==> src/rtl/alu_cmd_pkg.sv <==
// Shared types and defaults for the ALU command engine and its response FIFO.
package alu_cmd_pkg;
    localparam int          ALU_W     = 2;
    localparam logic [15:0] MISR_POLY = 16'h1021;

    typedef enum logic {
        IDLE  = 1'b0,
        ISSUE = 1'b1
    } state_t;
endpackage

==> src/rtl/alu_rsp_fifo.sv <==
// Synchronous response FIFO; pointers wrap naturally because DEPTH is a power of two.
module alu_rsp_fifo #(
    parameter int W     = 2,
    parameter int DEPTH = 4,
    localparam int AW   = $clog2(DEPTH)
) (
    input  logic          i_clk,
    input  logic          i_rst,
    input  logic          i_push,
    input  logic [W-1:0]  i_push_data,
    input  logic          i_pop,
    output logic [W-1:0]  o_head,
    output logic [AW:0]   o_count,
    output logic          o_full,
    output logic          o_empty
);
    logic [W-1:0]  r_mem [DEPTH];
    logic [AW-1:0] r_wr;
    logic [AW-1:0] r_rd;
    logic [AW:0]   r_cnt;
    logic          w_push_ok;
    logic          w_pop_ok;

    assign o_full    = (r_cnt == (AW+1)'(DEPTH));
    assign o_empty   = (r_cnt == '0);
    assign o_count   = r_cnt;
    assign o_head    = r_mem[r_rd];
    assign w_push_ok = i_push & ~o_full;
    assign w_pop_ok  = i_pop & ~o_empty;

    always_ff @(posedge i_clk) begin
        if (w_push_ok)
            r_mem[r_wr] <= i_push_data;
    end

    always_ff @(posedge i_clk) begin
        if (i_rst) begin
            r_wr  <= '0;
            r_rd  <= '0;
            r_cnt <= '0;
        end else begin
            if (w_push_ok)
                r_wr <= r_wr + AW'(1);
            if (w_pop_ok)
                r_rd <= r_rd + AW'(1);
            case ({w_push_ok, w_pop_ok})
                2'b10:   r_cnt <= r_cnt + (AW+1)'(1);
                2'b01:   r_cnt <= r_cnt - (AW+1)'(1);
                default: r_cnt <= r_cnt;
            endcase
        end
    end
endmodule

==> src/rtl/alu_cmd_engine.sv <==
// Drives registered operands into an external ALU, samples the result after a settle window,
// queues it for the consumer and folds it into a MISR signature.
module alu_cmd_engine
    import alu_cmd_pkg::*;
#(
    parameter int               W          = ALU_W,
    parameter int               SETTLE_CYC = 1,
    parameter int               DEPTH      = 4,
    parameter int               SIG_W      = 16,
    parameter logic [SIG_W-1:0] POLY       = SIG_W'(MISR_POLY)
) (
    input  logic             i_clk,
    input  logic             i_rst,
    input  logic             i_cmd_valid,
    output logic             o_cmd_ready,
    input  logic [W-1:0]     i_cmd_ain,
    input  logic [W-1:0]     i_cmd_bin,
    input  logic             i_cmd_sel,
    output logic [W-1:0]     o_alu_ain,
    output logic [W-1:0]     o_alu_bin,
    output logic             o_alu_sel,
    input  logic [W-1:0]     i_alu_zout,
    output logic             o_rsp_valid,
    input  logic             i_rsp_ready,
    output logic [W-1:0]     o_rsp_data,
    input  logic             i_sig_clear,
    output logic [SIG_W-1:0] o_sig_out,
    output logic             o_busy
);
    localparam int AW = $clog2(DEPTH);

    state_t           r_state;
    state_t           w_next;
    logic [3:0]       r_cnt;
    logic [W-1:0]     r_ain;
    logic [W-1:0]     r_bin;
    logic             r_sel;
    logic [SIG_W-1:0] r_sig;
    logic             w_accept;
    logic             w_capture;
    logic             w_cmd_ready;
    logic [AW:0]      w_count;
    logic             w_full;
    logic             w_empty;

    assign w_capture = (r_state == ISSUE) && (r_cnt == 4'd0);

    always_ff @(posedge i_clk) begin
        if (i_rst)
            r_state <= IDLE;
        else
            r_state <= w_next;
    end

    always_comb begin
        w_next      = r_state;
        w_cmd_ready = 1'b0;
        w_accept    = 1'b0;
        case (r_state)
            IDLE: begin
                w_cmd_ready = ~i_rst & (w_count < (AW+1)'(DEPTH));
                w_accept    = i_cmd_valid & w_cmd_ready;
                if (w_accept)
                    w_next = ISSUE;
            end
            ISSUE: begin
                if (r_cnt == 4'd0)
                    w_next = IDLE;
            end
            default: w_next = IDLE;
        endcase
    end

    // Operands stay at their last issued value while idle.
    always_ff @(posedge i_clk) begin
        if (i_rst) begin
            r_ain <= '0;
            r_bin <= '0;
            r_sel <= 1'b0;
            r_cnt <= 4'd0;
        end else if (w_accept) begin
            r_ain <= i_cmd_ain;
            r_bin <= i_cmd_bin;
            r_sel <= i_cmd_sel;
            r_cnt <= 4'(SETTLE_CYC - 1);
        end else if (r_state == ISSUE && r_cnt != 4'd0) begin
            r_cnt <= r_cnt - 4'd1;
        end
    end

    // Clear has priority over a same-cycle capture; the FIFO push is unaffected.
    always_ff @(posedge i_clk) begin
        if (i_rst || i_sig_clear)
            r_sig <= '0;
        else if (w_capture)
            r_sig <= {r_sig[SIG_W-2:0], 1'b0} ^ (r_sig[SIG_W-1] ? POLY : '0)
                     ^ SIG_W'(i_alu_zout);
    end

    alu_rsp_fifo #(
        .W     (W),
        .DEPTH (DEPTH)
    ) u_fifo (
        .i_clk       (i_clk),
        .i_rst       (i_rst),
        .i_push      (w_capture & ~w_full),
        .i_push_data (i_alu_zout),
        .i_pop       (i_rsp_ready),
        .o_head      (o_rsp_data),
        .o_count     (w_count),
        .o_full      (w_full),
        .o_empty     (w_empty)
    );

    assign o_cmd_ready = w_cmd_ready;
    assign o_alu_ain   = r_ain;
    assign o_alu_bin   = r_bin;
    assign o_alu_sel   = r_sel;
    assign o_rsp_valid = ~w_empty;
    assign o_sig_out   = r_sig;
    assign o_busy      = (r_state != IDLE);
endmodule

==> config.mk <==
export PLATFORM = asap7
export DESIGN_NAME = alu_cmd_engine
export DESIGN_NICKNAME = d
export VERILOG_FILES = /design/src/rtl/alu_cmd_pkg.sv /design/src/rtl/alu_rsp_fifo.sv /design/src/rtl/alu_cmd_engine.sv
export SDC_FILE = /design/constraint.sdc
export NUM_CORES = 1
export LEC_CHECK = 0
export ABC_CLOCK_PERIOD_IN_PS = 320
export BUFFER_PORTS_ARGS = -buffer_cell BUFx2_ASAP7_75t_R
export CORE_ASPECT_RATIO = 1.25
export CORE_UTILIZATION = 30
export CORNER = TC
export DETAILED_ROUTE_END_ITERATION = 12
export SYNTH_ARGS = -nofsm -noshare
export SYNTH_HDL_FRONTEND = slang
export SYNTH_HIERARCHICAL = 1
export SYNTH_MINIMUM_KEEP_SIZE = 0
export SYNTH_SLANG_ARGS = --single-unit
==> constraint.sdc <==
# times in ps, capacitances in fF
create_clock -name i_clk -period 320 [get_ports i_clk]
set_input_delay 16 -clock i_clk [delete_from_list [all_inputs] [get_ports i_clk]]
set_output_delay 16 -clock i_clk [all_outputs]
set_load 2 [all_outputs]
==> results of run 1 <==
-- Yosys cell counts, types with 2 or more instances --
cell type | count | area (µm²)
OA21x2 | 8 | 0.8165
DFFHQNx1 | 43 | 12.54
AND4x1 | 3 | 0.3062
NAND2x1 | 21 | 1.837
OAI21x1 | 2 | 0.2333
OR3x1 | 6 | 0.5249
AND2x2 | 5 | 0.4374
OR4x1 | 2 | 0.2041
AND3x1 | 9 | 0.7873
XOR2x2 | 4 | 0.6415
NAND2x2 | 2 | 0.2916
XNOR2x2 | 2 | 0.3208
OA211x2 | 19 | 2.216
BUFx3 | 2 | 0.1750
AO32x1 | 5 | 0.5832
NOR2x1 | 12 | 1.050
BUFx2 | 4 | 0.2916
INVx1 | 43 | 1.881
BUFx6f | 4 | 0.5832
AO21x1 | 14 | 1.225
OR2x2 | 2 | 0.1750
AOI21x1 | 2 | 0.2333
-- power by group through the flow --
stage / clock, mW / sequential, mW / combinational, mW
floorplan: 0 / 0.193 / 0.0579
global route: 0.119 / 0.188 / 0.0760
CTS: 0.116 / 0.187 / 0.0724
detailed placement: 0 / 0.194 / 0.0679
finish: 0.113 / 0.187 / 0.0716
global placement: 0 / 0.194 / 0.0676
-- final timing paths --
path,from,endpoint,slack (ps),cells after the start
worst max-delay path,r_cnt[0]$_SDFFE_PP0P_,u_fifo/o_count[2]$_SDFFE_PP0P_,38,7
worst min-delay path,i_alu_zout[1],u_fifo/r_mem[0][1]$_DFFE_PP_,3,3
worst max register to register,r_cnt[0]$_SDFFE_PP0P_,u_fifo/o_count[2]$_SDFFE_PP0P_,38,7
worst min register to register,r_cnt[3]$_SDFFE_PP0P_,r_cnt[3]$_SDFFE_PP0P_,65,2
-- metrics by stage --
step | hold WS, ps | setup slack (ps) | utilization (%) | instance area, µm² | std cells
2_1_floorplan | 10.71 | 11.06 | - | 28.75 | 223
3_5_place_dp | 43.33 | 35.64 | 34.86 | 32.73 | 332
4_1_cts | 2.031 | 38.03 | 37.50 | 35.21 | 359
3_3_place_gp | 43.06 | 40.12 | 34.86 | 32.73 | 332
6_report | 2.957 | 37.63 | 37.50 | 35.21 | 359
5_1_grt | 2.681 | 29.05 | 37.50 | 35.21 | 359
-- routing by layer --
| metal | track usage [%] | vias up |
|---|---|---|
| M4 | 2.284 | 23 |
| M2 | 8.583 | 1018 |
| M6 | 0 | 0 |
| M7 | 0 | - |
| M1 | - | 835 |
| M3 | 9.227 | 83 |
| M5 | 1.359 | 0 |
-- registers in the layout, indices dropped and copies added, names as in the netlist, named ones only --
name,cells
o_sig_out,16
u_fifo/r_mem,8
r_cnt,4
u_fifo/o_count,3
o_alu_ain,2
o_alu_bin,2
u_fifo/r_rd,2
u_fifo/r_wr,2
o_alu_sel,1
o_busy,1
-- final cells by class --
class                      instances  area (µm²)
clock buffer                       6      0.9477
inverter                          43       1.881
multi-input combinational        126       13.02
clock inverter                     1     0.07290
fill                             461       58.68
timing repair buffer              60       4.418
sequential                        43       12.54
tap                               80       2.333
-- critical path, cell delays in order (launching register included) --
cell,delay [ps]
DFFHQNx1,75
NAND2x2,20
OR4x1,46
NOR2x1,25
INVx1,16
OR3x1,43
AOI22x1,19
AND3x1,26
-- logic make-up after synthesis --
group | after synthesis
AND/OR/NAND/NOR | 67
buffers and inverters | 54
AO/OA/AOI/OAI | 52
flip-flops | 43
XOR/XNOR | 7
==> results.md, run 1 <==
- Status: complete, no violations
- Max clock buf depth: 2
- Net Count, Synth: 235
- Commonest non-fill, non-tap cells in the layout: 57 x BUFx2, 43 x INVx1, 43 x DFFHQNx1
- Xor-xnor portion of the synthesized cell area: 3.955%
- Max-slew headroom: 67.84%
- Routed vias/inst: 5.457
- Post-CTS Setup Repair Bufs: 0
- Area share of fa/ha/maj cells after synthesis: 0%
- Worst-skew pair later-pin latency: 58 ps
- Core box area: 93.90 µm²
- Via count: 1959
- Largest family of logic cells by synthesized area: simple AND/OR/NAND/NOR gates
- Min-delay worst type: in -> reg
- Nets@finish: 291
- Asr flop ratio synth: 0%
- Post-Route WL: 468 µm
- Most common cell after layout, fill and taps aside: BUFx2
- Post-route DRC violation count: 0
- Pwr Density: 10560 nW/µm²
- Chip width: 10.76 µm
- Post-CTS sizing: 0
- DR WL M4: 43 µm
- P_leak: 31.40 nW
- Clk pin slew, worst setup/hold paths: 26 ps
- CTS Hold Bufs: 20
- Worst setup SP type: flip-flop
- #FFs+latches synth: 43
- Clk root buf: BUFx4
- Achievable frequency: 3.542 GHz
- Compound-gate portion of the synthesized area: 19.57%
- CTS Sinks: 43
- TritonCTS Buffers: 5
- Ratio of cells with drive above 1 in the final layout: 40.50%
- Synth unique cells: 31
- CTS tree: built
- Clock skew: 4.622 ps
- Max Cap Viol: 0
- Length of routed M3 wiring: 233 µm
- Crit Path Max Fanout: 6
- GRT overflow: 0
- RSZ-0062 raised after global routing: false
- Post-DRT Antenna Nets: 0
- Vias in the first global route: 1953
- Total of warnings raised by yosys: 33
- Simple-Gate Fraction of Synth Area: 21.75%
- Max H-tree Level: 2
- First-pass GRT wire length: 795 µm
- Final hold violations: 0
- Wire per inst: 1.304 µm
- Req. time, crit path: 366 ps
- Post-route clock period utilization: 88.24%
- Die H: 12.95 µm
- Initial Util: 30.62%
- Setup TNS: 0 ps
- Synthesized area: 28.75 µm²
- Tot Pwr: 0.3717 mW
- Drt initial violations: 47
- Sw power: 0.09340 mW
- Power Internal: 0.2783 mW
- Port Buf Inserts: 37
- Wl on M2: 176 µm
- Max Used Layer: M5
- Worst-margin pin slew: 102.9 ps
- Ant diodes: 0
- Setup crit end kind: flip-flop
- Pin count of the biggest net entering global routing: 34
- TritonRoute pass-1 iters: 3
- Crit path time final: 282.4 ps
- Top_reg_cell synth: DFFHQNx1
- HPWL Detailed: 337.5 µm
- # setup viols final: 0
- Sequential power share: 50.3%
- Critical path type: reg -> reg
- Comb power frac: 19.3%
- # IOs: 38
- Gr usage total: 4.393%
- Clock share of power: 30.5%
- WP data arrival: 328 ps
- Die area: 139.2 µm²
- Sequential share of the synthesized area: 43.61%
- Synthesized area per cell: 0.1289 µm²
- Final GP Congestion: 0.4913
- Area Growth Syn to Fin: 22.46%
- Switching Share: 25.13%
- Mapped Cells: 223
- Std cell rows: 40
- Maximum vdd drop: 0.002464 V
- Max-slew violation count: 0
(Power assumes the default switching activity.)
==> inputs of run 2 (changes only) <==
Settings changed: CORE_UTILIZATION 30 to 51, PLACE_DENSITY set to 0.78, RECOVER_POWER set to 50.
==> results.md, run 2 (synthesis results as in run 1) <==
- Design Area, Final: 34.09 µm²
- Final cell count without fillers: 339
- Post-route DRC violation count: 0
- Clock share of power: 22.2%
- Worst Hold Path EP: u_fifo/r_mem[0][1]$_DFFE_PP_
- Setup TNS: 0 ps
- RSZ-0062 raised after global routing: false
- Max-slew headroom: 70.85%
- Routed vias/inst: 5.743
- Max H-tree Level: 2
- Hold path cells: 3
- Post-DRT Antenna Nets: 0
- Post-Route WL: 453 µm
- Clk pin slew, worst setup/hold paths: 39 ps
- Achievable frequency: 3.436 GHz
- Critical path type: reg -> reg
- Gr usage total: 6.568%
- Reg2reg start: r_cnt[0]$_SDFFE_PP0P_
- # IOs: 38
- Crit path time final: 291.0 ps
- Die area: 90.58 µm²
- Final hold violations: 0
- Via count: 1947
- # setup viols final: 0
- FF/Latch Area: 12.54 µm²
- Drt initial violations: 27
- Reg-to-reg setup timing slack: 29 ps
- P_leak: 30.39 nW
- Max-slew violation count: 0
- Area Growth Syn to Fin: 18.56%
- Worst-skew pair later-pin latency: 55 ps
- WP data arrival: 334 ps
- Sw power: 0.09310 mW
- Post-CTS sizing: 0
- Initial Util: 53.44%
- Req. time, crit path: 363 ps
- Largest register FFs: 16
- Pin count of the biggest net entering global routing: 34
- Post-layout util: 63.36%
- Die H: 10.39 µm
- Port Buf Inserts: 37
- First-pass GRT wire length: 786 µm
- Max clock buf depth: 2
- Pwr Density: 9725 nW/µm²
- Wire per inst: 1.336 µm
- Vias in the first global route: 1906
- Min-delay worst type: in -> reg
- Max Cap Viol: 0
- Maximum vdd drop: 0.002023 V
- Switching Share: 28.08%
- Fillers: 298
- Dpl cell area: 32.15 µm²
- Crit Path Max Fanout: 6
- Chip width: 8.715 µm
- Clk root buf: BUFx2
- CTS Sinks: 43
- Setup crit end kind: flip-flop
- GRT overflow: 0
- CTS tree: built
- Most common cell after layout, fill and taps aside: BUFx2
- Worst setup SP type: flip-flop
- Hold path start: i_alu_zout[1]
- Clock skew: 5.033 ps
- Core box area: 53.80 µm²
- TritonRoute pass-1 iters: 4
- R2R Path End: u_fifo/o_count[2]$_SDFFE_PP0P_
- Nets@finish: 290
- Ratio of cells with drive above 1 in the final layout: 40.50%
- Final GP Congestion: 0.5215
- Comb power frac: 21.6%
- Final worst setup slack: 28.95 ps
- Worst-margin pin slew: 93.28 ps
- Status: complete, no violations
- Reg2Reg Depth: 7
- HPWL Detailed: 329.7 µm
- Post-route clock period utilization: 90.95%
- Cells after DPL: 312
- TritonCTS Buffers: 5
- Ant diodes: 0
- Commonest non-fill, non-tap cells in the layout: 64 x BUFx2, 43 x INVx1, 43 x DFFHQNx1
- Multi-input gate area: 13.02 µm²
- Std cell rows: 30
- Pre-CTS WS: 33.75 ps
- Sequential power share: 56.2%
- Power Internal: 0.2384 mW
[run 2: how the worst max path moves through the flow]
stage | from | end | slack (ps)
after floorplan | r_cnt[0]$_SDFFE_PP0P_ | u_fifo/o_count[2]$_SDFFE_PP0P_ | 11
after global placement | r_cnt[0]$_SDFFE_PP0P_ | u_fifo/o_count[2]$_SDFFE_PP0P_ | 41
after detailed placement | r_cnt[0]$_SDFFE_PP0P_ | u_fifo/o_count[2]$_SDFFE_PP0P_ | 34
after CTS | r_cnt[0]$_SDFFE_PP0P_ | u_fifo/o_count[2]$_SDFFE_PP0P_ | 31
after global routing | r_cnt[0]$_SDFFE_PP0P_ | u_fifo/o_count[1]$_SDFFE_PP0P_ | 22
final | r_cnt[0]$_SDFFE_PP0P_ | u_fifo/o_count[2]$_SDFFE_PP0P_ | 29
[run 2: power by group through the flow]
stage               clock (mW)  sequential [mW]  combinational (mW)
detailed placement           0            0.194              0.0676
global route            0.0787            0.187              0.0757
global placement             0            0.194              0.0669
finish                  0.0737            0.186              0.0716
floorplan                    0            0.193              0.0579
CTS                     0.0748            0.186              0.0720
[run 2: routing by layer]
| layer | routed length [µm] | vias to the layer above | GRT usage, % |
|---|---|---|---|
| M7 | 0 | - | 0 |
| M6 | 0 | 0 | 0 |
| M5 | 13 | 0 | 2.315 |
| M4 | 34 | 19 | 2.973 |
| M3 | 226 | 76 | 13.30 |
| M2 | 179 | 1018 | 13.45 |
| M1 | - | 834 | - |
[run 2: repair_timing]
action	CTS	global route
hold buffers	19	0
setup buffers	0	0
hold endpoints to repair	17	0
[run 2: cell type report]
type,count,area share [%]
timing repair buffer,59,12.66
tap,60,5.133
inverter,43,5.518
sequential,43,36.78
clock buffer,6,1.283
clock inverter,2,0.4277
multi-input combinational,126,38.19
[run 2: through the flow]
| step | power (mW) | hold WS (ps) |
|---|---|---|
| floorplan | 0.2505 | 10.71 |
| global placement | 0.2606 | 42.99 |
| detailed placement | 0.2615 | 43.29 |
| CTS | 0.3331 | 1.036 |
| global route | 0.3415 | 0.01459 |
| finish | 0.3315 | 1.617 |
[run 2: critical path, cell delays in order, from the launching register on]
cell	delay, ps
DFFHQNx1	80
NAND2x2	20
OR4x1	46
NOR2x1	25
INVx1	17
OR3x1	44
AOI22x1	19
AND3x1	26
==> inputs of run 3 (changes only) <==
Settings changed: ABC_AREA set to 1, CORE_MARGIN set to 1, CORE_UTILIZATION 51 to 52.
==> results.md, run 3 <==
- Post-synth top cells: 43 x DFFHQNx1, 42 x INVx1, 28 x OAI21x1
- Min Hold Slack: 4.209 ps
- Achievable frequency: 3.564 GHz
- Std cell rows: 32
- Yosys top cell area share: 38.12%
- Synthesized area per cell: 0.1316 µm²
- Most common cell after layout, fill and taps aside: BUFx2
- Synth unique cells: 26
- Clock skew: 5.342 ps
- Sw power: 0.1835 mW
- Worst-skew pair later-pin latency: 54 ps
- TritonCTS Buffers: 5
- Max-slew violation count: 0
- Crit path time final: 280.6 ps
- Gr usage total: 6.812%
- Post-Route WL: 508 µm
- Setup TNS: 0 ps
- Clock share of power: 17.0%
- Reg-to-reg setup timing slack: 41 ps
- Synthesized area: 32.89 µm²
- Drt initial violations: 55
- CTS Sinks: 43
- Comb power frac: 37.7%
- Clk root buf: BUFx2
- # IOs: 38
- GRT overflow: 0
- P_leak: 32.60 nW
- Worst Hold Path EP: u_fifo/r_mem[3][1]$_DFFE_PP_
- Max clock buf depth: 2
- Min-delay worst type: in -> reg
- Nets@finish: 323
- Worst setup SP type: flip-flop
- Vias in the first global route: 2200
- Top_reg_cell synth: DFFHQNx1
- Max-slew headroom: 61.53%
- Maximum vdd drop: 0.003046 V
- R2R Path End: u_fifo/o_count[2]$_SDFFE_PP0P_
- Final GP Congestion: 0.5398
- Post-route clock period utilization: 87.68%
- Die H: 10.89 µm
- Reg2Reg Depth: 10
- Worst-margin pin slew: 123.1 ps
- Cells after DPL: 346
- Ant diodes: 0
- RSZ-0062 raised after global routing: false
- Via count: 2166
- Hold path cells: 3
- Total of warnings raised by yosys: 33
- Final cell count without fillers: 375
- Crit Path Max Fanout: 21
- Switching Share: 36.43%
- Mapped Cells: 250
- HPWL Detailed: 358.2 µm
- Max H-tree Level: 2
- Hold path start: i_alu_zout[1]
- Initial Util: 53.82%
- Routed vias/inst: 5.776
- Final hold violations: 0
- Setup crit end kind: output port
- Ratio of cells with drive above 1 in the final layout: 32.48%
- Asr flop ratio synth: 0%
- First-pass GRT wire length: 889 µm
- Area Growth Syn to Fin: 18.66%
- Dpl cell area: 36.83 µm²
- Sequential power share: 45.3%
- Sequential share of the synthesized area: 38.12%
- Dominant cell by count in the synthesized netlist: DFFHQNx1
- TritonRoute pass-1 iters: 4
- Chip width: 9.113 µm
- Pwr Density: 12910 nW/µm²
- Port Buf Inserts: 37
- WP data arrival: 265 ps
- Largest register FFs: 16
- Post-route DRC violation count: 0
- Clk pin slew, worst setup/hold paths: 40 ps
- Req. time, crit path: 304 ps
- Power Internal: 0.3202 mW
- Pin count of the biggest net entering global routing: 22
- Net Count, Synth: 262
- CTS tree: built
- Commonest non-fill, non-tap cells in the layout: 65 x BUFx2, 43 x INVx1, 43 x DFFHQNx1
- Max Cap Viol: 0
- Design Area, Final: 39.03 µm²
- Critical path type: reg -> out
- Post-DRT Antenna Nets: 0
- Synth top area cells: DFFHQNx1 38%, OAI21x1 9.9%, NAND3x1 9.3%, AOI21x1 7.8%, NAND2x1 6.1%
- Wire per inst: 1.355 µm
- Die area: 99.25 µm²
- # setup viols final: 0
- #FFs+latches synth: 43
- Post-CTS Setup Repair Bufs: 0
- Status: complete, no violations
- Reg2reg start: r_cnt[0]$_SDFFE_PP0P_
- Core box area: 61.12 µm²
- Post-synth top area cell: DFFHQNx1
==> run 3: cells by family (layout without fill, tap and decap cells) <==
family | count (synthesis) | after routing | synth area share, %
and+or+nand+nor | 76 | 76 | 25.75
AOI/OAI and AO/OA | 74 | 74 | 24.73
buffers and inverters | 52 | 113 | 8.910
DFF | 43 | 43 | 38.12
xor gates and xnor gates | 5 | 5 | 2.482
==> run 3: power groups by stage <==
stage | sequential (mW) | clock [mW] | combinational, mW
finish | 0.228 | 0.0856 | 0.190
global route | 0.230 | 0.0910 | 0.200
CTS | 0.230 | 0.0864 | 0.192
detailed placement | 0.238 | 0 | 0.185
global placement | 0.238 | 0 | 0.185
floorplan | 0.235 | 0 | 0.162
==> run 3: area by class of cell <==
| class | instances | area, µm² |
|---|---|---|
| Fill cell | 320 | 22.09 |
| Multi-Input combinational cell | 155 | 17.42 |
| Sequential cell | 43 | 12.54 |
| Timing Repair Buffer | 62 | 4.549 |
| Inverter | 44 | 1.968 |
| Tap cell | 64 | 1.866 |
| Clock buffer | 7 | 0.6853 |
==> run 3: worst max-delay path by stage <==
stage / start / end / slack [ps]
after floorplan: o_busy$_SDFF_PP0_ / u_fifo/r_mem[3][0]$_DFFE_PP_ / 27
after global placement: r_cnt[0]$_SDFFE_PP0P_ / u_fifo/o_count[2]$_SDFFE_PP0P_ / 53
after detailed placement: r_cnt[0]$_SDFFE_PP0P_ / u_fifo/r_mem[2][0]$_DFFE_PP_ / 47
after CTS: o_busy$_SDFF_PP0_ / o_cmd_ready / 36
after global routing: o_busy$_SDFF_PP0_ / o_cmd_ready / 27
final: o_busy$_SDFF_PP0_ / o_cmd_ready / 39
==> run 3: per-layer routing <==
metal | track usage, % | wire, µm
M2 | 13.57 | 192
M6 | 0 | 0
M5 | 1.963 | 13
M3 | 14.20 | 257
M4 | 3.413 | 44
M7 | 0 | 0
==> run 3: what timing repair did <==
item                      CTS  global route
hold buffers               20             2
resized for setup           0             0
hold endpoints to repair   16             3
==> run 3: worst max-delay path, cell delays in order (launching register included) <==
cell      delay (ps)
DFFHQNx1          70
INVx4             12
BUFx3             52
NOR2x2            23
AND2x2            28
BUFx2             24
==> run 3: stage by stage <==
| step | utilization [%] | setup WS, ps | total power, mW |
|---|---|---|---|
| after floorplan | - | 27.43 | 0.3969 |
| after global placement | 60.26 | 53.04 | 0.4223 |
| after detailed placement | 60.26 | 47.30 | 0.4231 |
| after CTS | 63.76 | 36.11 | 0.5080 |
| after global routing | 63.86 | 26.93 | 0.5215 |
| final | 63.86 | 39.43 | 0.5037 |
